<file path="src/rtl/phys_accel_pkg.sv">
// rtl/phys_accel_pkg.sv - shared types and constants for the physics accelerator blocks
package phys_accel_pkg;

  localparam int DATA_W_DEF = 16;
  localparam int COUNT_W    = 8;

  typedef enum logic [1:0] {
    IDLE  = 2'd0,
    SWEEP = 2'd1,
    DONE  = 2'd2
  } state_e;

endpackage

</file>
<file path="src/rtl/abs_diff_cmp.sv">
// rtl/abs_diff_cmp.sv - |a-b| <= TOL test, evaluated one bit wider so it never overflows
module abs_diff_cmp
  import phys_accel_pkg::*;
#(
  parameter int          DATA_W = DATA_W_DEF,
  parameter int unsigned TOL    = 2
) (
  input  logic signed [DATA_W-1:0] a,
  input  logic signed [DATA_W-1:0] b,
  output logic                     within_tol
);
  logic signed [DATA_W:0] diff;
  logic        [DATA_W:0] mag;

  always_comb begin
    diff       = {a[DATA_W-1], a} - {b[DATA_W-1], b};
    mag        = diff[DATA_W] ? $unsigned(-diff) : $unsigned(diff);
    within_tol = (mag <= (DATA_W+1)'(TOL));
  end
endmodule

</file>
<file path="src/rtl/conv_monitor.sv">
// rtl/conv_monitor.sv - counts stable sweeps of an iterative solver and raises a sticky halt
// on convergence or on the sweep limit.
module conv_monitor
  import phys_accel_pkg::*;
#(
  parameter int          DATA_W        = DATA_W_DEF,
  parameter int unsigned TOL           = 2,
  parameter int          STABLE_SWEEPS = 3,
  parameter int          MAX_SWEEPS    = 255
) (
  input  logic                     Clk,
  input  logic                     Reset,
  input  logic                     cell_valid,
  input  logic signed [DATA_W-1:0] cell_new,
  input  logic signed [DATA_W-1:0] cell_old,
  input  logic                     sweep_last,
  output logic                     CONV_FLAG,
  output logic                     TIMEOUT,
  output logic [COUNT_W-1:0]       sweep_count,
  output logic [COUNT_W-1:0]       stable_count
);
  state_e             state_q, state_d;
  logic               conv_q, conv_d;
  logic               timeout_q, timeout_d;
  logic [COUNT_W-1:0] sweep_count_q, sweep_count_d;
  logic [COUNT_W-1:0] stable_count_q, stable_count_d;
  logic               sweep_ok_q, sweep_ok_d;
  logic               stable_i;

  abs_diff_cmp #(
    .DATA_W (DATA_W),
    .TOL    (TOL)
  ) u_cmp (
    .a          (cell_new),
    .b          (cell_old),
    .within_tol (stable_i)
  );

  always_comb begin
    state_d        = state_q;
    conv_d         = conv_q;
    timeout_d      = timeout_q;
    sweep_count_d  = sweep_count_q;
    stable_count_d = stable_count_q;
    sweep_ok_d     = sweep_ok_q;
    case (state_q)
      IDLE, SWEEP: begin
        if (cell_valid) begin
          state_d    = SWEEP;
          sweep_ok_d = sweep_ok_q & stable_i;
          if (sweep_last) begin
            sweep_count_d  = sweep_count_q + COUNT_W'(1);
            stable_count_d = (sweep_ok_q & stable_i) ? stable_count_q + COUNT_W'(1) : '0;
            sweep_ok_d     = 1'b1;
            // Convergence is tested first so it wins over the limit in the same sweep.
            if (stable_count_d == COUNT_W'(STABLE_SWEEPS)) begin
              state_d   = DONE;
              conv_d    = 1'b1;
              timeout_d = 1'b0;
            end else if (sweep_count_d == COUNT_W'(MAX_SWEEPS)) begin
              state_d   = DONE;
              conv_d    = 1'b1;
              timeout_d = 1'b1;
            end
          end
        end
      end
      DONE: ;
      default: state_d = IDLE;
    endcase
  end

  always_ff @(posedge Clk) begin
    if (Reset) begin
      state_q        <= IDLE;
      conv_q         <= 1'b0;
      timeout_q      <= 1'b0;
      sweep_count_q  <= '0;
      stable_count_q <= '0;
      sweep_ok_q     <= 1'b1;
    end else begin
      state_q        <= state_d;
      conv_q         <= conv_d;
      timeout_q      <= timeout_d;
      sweep_count_q  <= sweep_count_d;
      stable_count_q <= stable_count_d;
      sweep_ok_q     <= sweep_ok_d;
    end
  end

  assign CONV_FLAG    = conv_q;
  assign TIMEOUT      = timeout_q;
  assign sweep_count  = sweep_count_q;
  assign stable_count = stable_count_q;
endmodule

</file>
<file path="config.mk">
export PLATFORM = asap7
export DESIGN_NAME = conv_monitor
export DESIGN_NICKNAME = d
export VERILOG_FILES = /design/src/rtl/phys_accel_pkg.sv /design/src/rtl/abs_diff_cmp.sv /design/src/rtl/conv_monitor.sv
export SDC_FILE = /design/constraint.sdc
export NUM_CORES = 1
export LEC_CHECK = 0
export BUFFER_PORTS_ARGS = -buffer_cell BUFx2_ASAP7_75t_R
export CORE_ASPECT_RATIO = 0.6
export CORE_MARGIN = 1
export CORE_UTILIZATION = 55
export CORNER = WC
export CTS_BUF_LIST = BUFx8_ASAP7_75t_R
export DETAILED_ROUTE_END_ITERATION = 8
export MAX_ROUTING_LAYER = M5
export PLACE_DENSITY = 0.92
export SETUP_SLACK_MARGIN = 20.0
export SLEW_MARGIN = 25
export SYNTH_ARGS = -nofsm -noshare
export SYNTH_HDL_FRONTEND = slang
export SYNTH_SLANG_ARGS = --single-unit
</file>
<file path="constraint.sdc">
# times in ps, capacitances in fF
create_clock -name Clk -period 945 [get_ports Clk]
set_input_delay 94.5 -clock Clk [delete_from_list [all_inputs] [get_ports Clk]]
set_output_delay 94.5 -clock Clk [all_outputs]
set_load 10 [all_outputs]
</file>
==> impl_metrics.json, run 1 <==
{
  "place.detailed.hpwl_um": 533,
  "num_vias": 2748,
  "arrival_ps": 859,
  "first_iter_violations": 87,
  "row_count": 22,
  "cp_top_family": "compound AO/OA/AOI/OAI gates",
  "synthAdderAreaFrac_pct": 3.90,
  "hold_buffers": 0,
  "synth_nets": 320,
  "skew_ps": 2.64,
  "hp-class": "input pin to flop",
  "grt_max_degree": 16,
  "whs_ps": 85.4,
  "m3_wirelength_um": 275,
  "crit_type": "input pin to flop",
  "avgViaCountPerCell": 7.33,
  "wl_per_cell_um": 1.73,
  "drc": 0,
  "cts_root_buf": "BUFx8",
  "insertion_delay_ps": 64,
  "cts_sinks": 21,
  "drive_gt1_share_pct": 44.1,
  "grt_overflow": 0,
  "tightest_slew_ps": 161,
  "totalWireLength_um": 648,
  "die_x_um": 12.2,
  "dpl-instance-area_sq_um": 38.3,
  "cts_resized": 0,
  "wl_m4_um": 62,
  "io_pins": 54,
  "slew_headroom_pct": 49.6,
  "synthesis.area_sq_um": 34.1,
  "synth_area_per_cell_sq_um": 0.121,
  "grt_use_total_pct": 10.1,
  "synthXorXnorAreaFrac_pct": 16.2,
  "status": "finished clean",
  "cts_buffers": 3,
  "cts_tree": "built",
  "crit_required_ps": 991,
  "area_delta_synth_final_pct": 14.3,
  "grt_pass1_vias": 2464,
  "nets": 370,
  "synth-seq-cells": 21,
  "ys_types": 41,
  "core_sq_um": 60.0,
  "synthCells": 282,
  "maxCapViolCount": 0,
  "seqPwrFrac_pct": 33.6,
  "clk_path_buf_depth": 2,
  "power.leakage_nw": 439,
  "ys_seq_area_share_pct": 18.0,
  "final_max_slew_viol_count": 0,
  "die_y_um": 8.10,
  "fin_crit_ps": 813,
  "htreeDepth": 1,
  "start_util_pct": 56.8,
  "rsz0062_at_grt": "no",
  "yosysTopAreaCell": "DFFHQNx1",
  "postCtsSetupRepairBufs": 0,
  "fmax_ghz": 1.23,
  "crit_path_max_incr_delay_ps": 79,
  "post-route-period-util_pct": 86.0,
  "path_buf_inv": 4,
  "top_layer_used": "M5",
  "yosysWarnings": 1,
  "p_sw_uw": 19.6,
  "hold_viol_final": 0,
  "place_congestion": 0.605,
  "synth_top_area_share_pct": 18.0,
  "clock_power_share_pct": 24.3,
  "m2Wirelength_um": 285,
  "cp_slowest_cell": "AO221x1",
  "setup_viol": 0,
  "dieArea_sq_um": 98.4,
  "crit_chain": "BUFx2 -> INVx1 -> AND3x1 -> AO21x1 -> OA31x2 -> AO21x1 -> AO21x1 -> INVx1 -> MAJx2 -> MAJx2 -> FAx1 -> OR2x2 -> AND4x1 -> INVx1 -> AO221x1 -> AOI211x1 -> OA21x2",
  "crit_path_end_kind": "flop",
  "first_pass_iters": 4,
  "drt.antenna.violating_nets": 0,
  "finalPower_uw": 63.4,
  "power_density_nw_per_um2": 1630,
  "antenna_cells": 0,
  "fin_tns_setup_ps": 0,
  "dominantRegCellSynth": "DFFHQNx1",
  "cp-start-kind": "input pin",
  "synthSimpleGateAreaFrac_pct": 28.9,
  "async_reset_ff_share_pct": 0,
  "finalInstanceArea_sq_um": 38.9,
  "vdd_drop_max_mv": 0.864,
  "synth.area.top_cells": "DFFHQNx1, XNOR2x2, INVx1",
  "synth_compound_area_share_pct": 25.0,
  "clkTransAtPathRegs_ps": 23,
  "crit_fanout": 10,
  "synth_comb_area_leader": "simple AND/OR/NAND/NOR gates",
  "grt_first_pass_wirelength_mm": 1.06,
  "port_buffers": 53,
  "combPwrFrac_pct": 42.1,
  "sw_frac_of_total_pct": 30.9,
  "power.internal_uw": 43.4
}
-- metal layers --
metal / up-vias / global-route usage [%]
M7: - / -
M6: 0 / -
M5: 0 / 1.88
M4: 37 / 1.81
M3: 195 / 13.2
M2: 1434 / 21.0
M1: 1082 / -
-- flip-flops by register name, summed over array words and instances, names as in the netlist --
signal and flops:
CONV_FLAG 1, TIMEOUT 1, sweep_count 8, state_q 2, sweep_ok_q 1, stable_count 8
-- Yosys cell counts (2+ instances only) --
cell type  instances
AO221x1           11
XNOR2x1            4
XNOR2x2           24
AOI21x1            7
OA21x2             5
OR2x2             14
NOR2x1             8
AND2x2            14
NAND2x1           16
AND4x1             7
AOI211x1           5
OR5x1              3
MAJx2              7
FAx1               2
DFFHQNx1          21
INVx1             38
AO21x1            16
OA211x2            6
AND3x1            10
BUFx2              4
NAND3x1            2
AO31x2             4
AO22x1             2
INVx2              3
BUFx6f             4
OR4x1             10
XOR2x2             5
OR3x1             17
-- power groups by stage --
stage	combinational (mW)	clock [mW]	sequential, mW
after floorplan	0.0220	0	0.0220
after global placement	0.0262	0	0.0220
after detailed placement	0.0265	0	0.0220
after CTS	0.0266	0.0153	0.0213
after global routing	0.0277	0.0159	0.0213
final	0.0267	0.0154	0.0213
-- cells by family after synthesis --
group,after synthesis
and+or+nand+nor,104
AOI/OAI and AO/OA,65
buffers and inverters,49
xor gates and xnor gates,34
DFF,21
adders and majority gates,9
-- cell usage in the layout (no fill, tap or decap), types with 3 or more instances in the layout --
cell       n
BUFx8      3
AOI211x1   5
NAND2x1   16
AOI21x1    7
INVx1     38
MAJx2      7
XNOR2x2   24
AND4x1     7
BUFx2     53
AO21x1    16
AND3x1    10
DFFHQNx1  21
NOR2x1     8
OR3x1     17
XOR2x2     5
OR2x2     14
OA211x2    6
AO221x1   11
AND2x2    14
OR5x1      3
XNOR2x1    4
OA21x2     5
AO31x2     4
INVx2      4
OR4x1     10
-- worst paths after layout --
| check | startpoint | to | slack [ps] | cells after the start |
|---|---|---|---|---|
| max | cell_old[5] | CONV_FLAG$_SDFFE_PP0P_ | 132 | 17 |
| min | Reset | stable_count[3]$_SDFFE_PP0P_ | 85 | 2 |
| max reg2reg | stable_count[0]$_SDFFE_PP0P_ | CONV_FLAG$_SDFFE_PP0P_ | 438 | 8 |
| min reg2reg | TIMEOUT$_SDFFE_PP0P_ | TIMEOUT$_SDFFE_PP0P_ | 87 | 1 |
-- area by class of cell --
cell class | instances | area, sq um
multi-input combinational | 212 | 25.2
fill | 309 | 21.1
sequential | 21 | 6.12
timing repair buffer | 53 | 3.86
inverter | 41 | 1.84
tap | 44 | 1.28
clock buffer | 3 | 0.525
clock inverter | 1 | 0.0583
-- per-stage QoR --
stage                     worst slack (ps)  utilization (%)  instances
after floorplan                        142                -        282
after global placement                82.4             63.9        371
after detailed placement              60.8             63.9        371
after CTS                              135             64.9        375
after global routing                   106             64.9        375
final                                  132             64.9        375
Power figures use the tool's default switching activity.
==> run 2: changes to the inputs <==
--- a/config.mk
+++ b/config.mk
@@ -8,12 +8,13 @@
 export BUFFER_PORTS_ARGS = -buffer_cell BUFx2_ASAP7_75t_R
 export CORE_ASPECT_RATIO = 0.6
 export CORE_MARGIN = 1
-export CORE_UTILIZATION = 55
+export CORE_UTILIZATION = 58
 export CORNER = WC
 export CTS_BUF_LIST = BUFx8_ASAP7_75t_R
 export DETAILED_ROUTE_END_ITERATION = 8
 export MAX_ROUTING_LAYER = M5
-export PLACE_DENSITY = 0.92
+export PLACE_DENSITY = 0.95
+export REMOVE_ABC_BUFFERS = 1
 export SETUP_SLACK_MARGIN = 20.0
 export SLEW_MARGIN = 25
 export SYNTH_ARGS = -nofsm -noshare
==> constraint.sdc (replaced) <==
# times in ps, capacitances in fF
create_clock -name Clk -period 945 [get_ports Clk]
set_input_delay 141.75 -clock Clk [delete_from_list [all_inputs] [get_ports Clk]]
set_output_delay 141.75 -clock Clk [all_outputs]
set_load 10 [all_outputs]
==> impl_metrics.json, run 2 (synthesized netlist as in run 1, its figures left out) <==
{
  "place_congestion": 0.602,
  "clock_power_share_pct": 24.2,
  "setup_viol": 0,
  "grt_first_pass_wirelength_mm": 1.10,
  "io_pins": 54,
  "crit_required_ps": 991,
  "p_sw_uw": 19.6,
  "power.internal_uw": 43.4,
  "m2Wirelength_um": 274,
  "wl_per_cell_um": 1.80,
  "antenna_cells": 0,
  "power_density_nw_per_um2": 1630,
  "crit_fanout": 10,
  "nets": 370,
  "final_cell_mix": "BUFx2, INVx1, XNOR2x2, DFFHQNx1, OR3x1",
  "die_x_um": 11.9,
  "seqPwrFrac_pct": 33.6,
  "vdd_drop_max_mv": 0.875,
  "first_pass_iters": 7,
  "fin_crit_ps": 857,
  "m3_wirelength_um": 286,
  "status": "finished clean",
  "cp_top_family": "compound AO/OA/AOI/OAI gates",
  "cts_buffers": 3,
  "dieArea_sq_um": 94.4,
  "first_iter_violations": 62,
  "cp-start-kind": "input pin",
  "cp_slowest_cell": "AO221x1",
  "clk_path_buf_depth": 2,
  "sw_frac_of_total_pct": 30.9,
  "tightest_slew_ps": 156,
  "place.detailed.hpwl_um": 564,
  "cts_root_buf": "BUFx8",
  "drc": 0,
  "power.leakage_nw": 439,
  "combPwrFrac_pct": 42.2,
  "crit_type": "input pin to flop",
  "num_vias": 2729,
  "slew_headroom_pct": 51.4,
  "htreeDepth": 1,
  "clkTransAtPathRegs_ps": 24,
  "cts_resized": 0,
  "post-route-period-util_pct": 90.7,
  "crit_path_max_incr_delay_ps": 79,
  "insertion_delay_ps": 64,
  "grt_overflow": 0,
  "start_util_pct": 61.1,
  "rsz0062_at_grt": "no",
  "avgViaCountPerCell": 7.32,
  "placedCellCount": 369,
  "crit_path_end_kind": "flop",
  "row_count": 21,
  "totalWireLength_um": 671,
  "core_sq_um": 55.7,
  "hp-class": "flop to flop",
  "drt.antenna.violating_nets": 0,
  "maxCapViolCount": 0,
  "fmax_ghz": 1.17,
  "die_y_um": 7.94,
  "final_util_pct": 69.7,
  "wl_m4_um": 81,
  "path_buf_inv": 3,
  "crit_chain": "BUFx2 -> XOR2x1 -> AO211x2 -> AOI21x1 -> OA31x2 -> AO21x1 -> AO21x1 -> INVx1 -> MAJx2 -> MAJx2 -> FAx1 -> OR2x2 -> AND4x1 -> INVx1 -> AO221x1 -> AOI211x1 -> OA21x2",
  "area_delta_synth_final_pct": 14.1,
  "cts_sinks": 21,
  "fillers": 296,
  "port_buffers": 53,
  "skew_ps": 2.93,
  "arrival_ps": 903,
  "hold_viol_final": 0,
  "grt_pass1_vias": 2572,
  "grt_use_total_pct": 11.6,
  "fin_tns_setup_ps": 0,
  "final_max_slew_viol_count": 0,
  "layout_commonest_cell": "BUFx2",
  "drive_gt1_share_pct": 44.1,
  "cts_tree": "built",
  "hold_buffers": 0,
  "postCtsSetupRepairBufs": 0,
  "final_cells": 373,
  "grt_max_degree": 16
}
run 2: cell counts in the layout (fill, tap and decap cells not counted):
Identical to the previous run, type by type.
run 2: area by class of cell:
cell class	count	area (sq um)	share of cell area (%)
multi-input cells	212	25.2	64.9
flip-flops and latches	21	6.12	15.8
repair buffers	53	3.86	9.94
inverters	41	1.84	4.73
well taps	42	1.22	3.15
clock buffers	3	0.525	1.35
clock inverters	1	0.0583	0.150
run 2: path summary, 6_finish.rpt:
kind,startpoint,to,slack [ps],cells past startpoint
max,cell_new[4],state_q[1]$_SDFFE_PP0P_,88,17
min,TIMEOUT$_SDFFE_PP0P_,TIMEOUT$_SDFFE_PP0P_,89,1
max reg2reg,stable_count[0]$_SDFFE_PP0P_,state_q[1]$_SDFFE_PP0P_,442,8
min reg2reg,TIMEOUT$_SDFFE_PP0P_,TIMEOUT$_SDFFE_PP0P_,89,1
run 2: routing by layer:
| metal | global-route usage [%] | share of wire, % |
|---|---|---|
| M3 | 16.0 | 43 |
| M6 | - | 0 |
| M7 | - | 0 |
| M2 | 22.5 | 41 |
| M5 | 2.32 | 4.2 |
| M4 | 2.82 | 12 |
run 2: through the flow:
stage / hold WS, ps / instance area, sq um / setup WS [ps] / power, mW
2_1_floorplan: 81.8 / 33.2 / 106 / 0.0430
3_3_place_gp: 91.3 / 38.3 / 37.9 / 0.0482
3_5_place_dp: 87.0 / 38.3 / 14.0 / 0.0486
4_1_cts: 89.1 / 38.9 / 88.3 / 0.0634
5_1_grt: 94.7 / 38.9 / 65.1 / 0.0654
6_report: 89.1 / 38.9 / 88.4 / 0.0634
run 2: power groups by stage:
stage                     clock [mW]  combinational [mW]  sequential, mW
after global placement             0              0.0262          0.0220
after CTS                     0.0154              0.0267          0.0213
after global routing          0.0163              0.0279          0.0213
final                         0.0153              0.0268          0.0213
after floorplan                    0              0.0211          0.0220
after detailed placement           0              0.0266          0.0220
==> run 3: changes to the inputs <==
==> constraint.sdc (replaced) <==
# times in ps, capacitances in fF
create_clock -name Clk -period 945 [get_ports Clk]
set_input_delay 47.25 -clock Clk [delete_from_list [all_inputs] [get_ports Clk]]
set_output_delay 47.25 -clock Clk [all_outputs]
set_load 10 [all_outputs]
==> impl_metrics.json, run 3 (synthesized netlist as in run 1, its figures left out) <==
{
  "port_buffers": 53,
  "m2Wirelength_um": 276,
  "drive_gt1_share_pct": 43.8,
  "insertion_delay_ps": 65,
  "regArea_sq_um": 6.12,
  "final_max_slew_viol_count": 0,
  "postCtsSetupRepairBufs": 0,
  "nets": 370,
  "arrival_ps": 805,
  "status": "finished clean",
  "crit_type": "input pin to flop",
  "final_cell_mix": "BUFx2, INVx1, XNOR2x2, DFFHQNx1, OR3x1",
  "tightest_slew_ps": 158,
  "maxCapViolCount": 0,
  "clk_path_buf_depth": 2,
  "first_pass_iters": 4,
  "wl_per_cell_um": 1.79,
  "htreeDepth": 1,
  "totalWireLength_um": 668,
  "drt.antenna.violating_nets": 0,
  "fin_tns_setup_ps": 0,
  "io_pins": 54,
  "grt_first_pass_wirelength_mm": 1.10,
  "num_vias": 2749,
  "avgViaCountPerCell": 7.37,
  "cts_buffers": 3,
  "vdd_drop_max_mv": 0.650,
  "die_x_um": 11.9,
  "first_iter_violations": 67,
  "grt_use_total_pct": 11.6,
  "fillers": 278,
  "row_count": 21,
  "slew_headroom_pct": 50.6,
  "rsz0062_at_grt": "no",
  "die_y_um": 7.94,
  "top_layer_used": "M5",
  "cts_sinks": 21,
  "grt_overflow": 0,
  "fmax_ghz": 1.32,
  "hp-class": "input pin to flop",
  "grt_max_degree": 16,
  "setup_viol": 0,
  "multi_input_area_sq_um": 25.2,
  "crit_required_ps": 992,
  "dieArea_sq_um": 94.4,
  "crit_path_end_kind": "flop",
  "area_delta_synth_final_pct": 14.0,
  "m3_wirelength_um": 277,
  "grt_pass1_vias": 2569,
  "start_util_pct": 61.1,
  "cts_resized": 0,
  "drc": 0,
  "power_density_nw_per_um2": 1630,
  "cts_tree": "built",
  "cts_root_buf": "BUFx8",
  "clkTransAtPathRegs_ps": 24,
  "fin_crit_ps": 758,
  "final_util_pct": 69.7,
  "cp-start-kind": "input pin",
  "skew_ps": 3.09,
  "core_sq_um": 55.7,
  "power.leakage_nw": 438,
  "post-route-period-util_pct": 80.2,
  "wl_m4_um": 85,
  "crit_fanout": 10,
  "layout_commonest_cell": "BUFx2",
  "place_congestion": 0.607,
  "hold_buffers": 0,
  "hold_viol_final": 0,
  "place.detailed.hpwl_um": 557,
  "antenna_cells": 0
}
==> run 3: changes by cell type in the layout (fill, tap and decap cells not counted) <==
| cell | delta |
|---|---|
| INVx1 | +1 |
| INVx2 | -1 |
==> run 3: area by class of cell <==
type	count	share of cell area (%)
multi-input combinational	212	64.9
timing repair buffer	53	9.95
sequential	21	15.8
inverter	41	4.73
tap	42	3.15
clock buffer	3	1.35
clock inverter	1	0.113
==> run 3: through the flow <==
step	area, sq um	setup WS [ps]	std cells	total power [mW]	hold WS (ps)
3_3_place_gp	38.3	132	369	0.0482	92.5
6_report	38.8	187	373	0.0634	35.9
4_1_cts	38.8	189	373	0.0632	36.8
5_1_grt	38.8	161	373	0.0651	39.4
2_1_floorplan	33.2	201	274	0.0430	38.6
3_5_place_dp	38.3	113	369	0.0486	93.9
==> run 3: report_power, final <==
group / switching (mW) / total (mW) / internal [mW]
sequential: 0.000206 / 0.0213 / 0.0210
combinational: 0.0127 / 0.0267 / 0.0137
clock: 0.00669 / 0.0153 / 0.00862
total: 0.0196 / 0.0634 / 0.0433
==> run 3: final timing paths <==
| kind | startpoint | endpoint | slack, ps | depth (start not counted) |
|---|---|---|---|---|
| max | cell_old[5] | state_q[1]$_SDFFE_PP0P_ | 187 | 17 |
| min | Reset | stable_count[7]$_SDFFE_PP0P_ | 36 | 2 |
| max reg2reg | state_q[1]$_SDFFE_PP0P_ | sweep_count[6]$_SDFFE_PP0P_ | 433 | 8 |
| min reg2reg | TIMEOUT$_SDFFE_PP0P_ | TIMEOUT$_SDFFE_PP0P_ | 94 | 1 |
==> run 3: worst max-delay path, stage by stage <==
cell and delay, ps:
BUFx2 28, INVx1 35, AND3x1 63, AO21x1 39
OA31x2 47, AO21x1 35, AO21x1 36, INVx1 17
MAJx2 44, MAJx2 45, FAx1 61, OR2x2 56
AND4x1 45, INVx1 12, AO221x1 79, AOI211x1 61
OA21x2 51
==> run 3: routing by layer <==
metal	track usage, %	vias up
M1	-	1082
M2	23.3	1407
M5	2.32	0
M4	2.26	30
M7	-	-
M3	15.6	230
M6	-	0
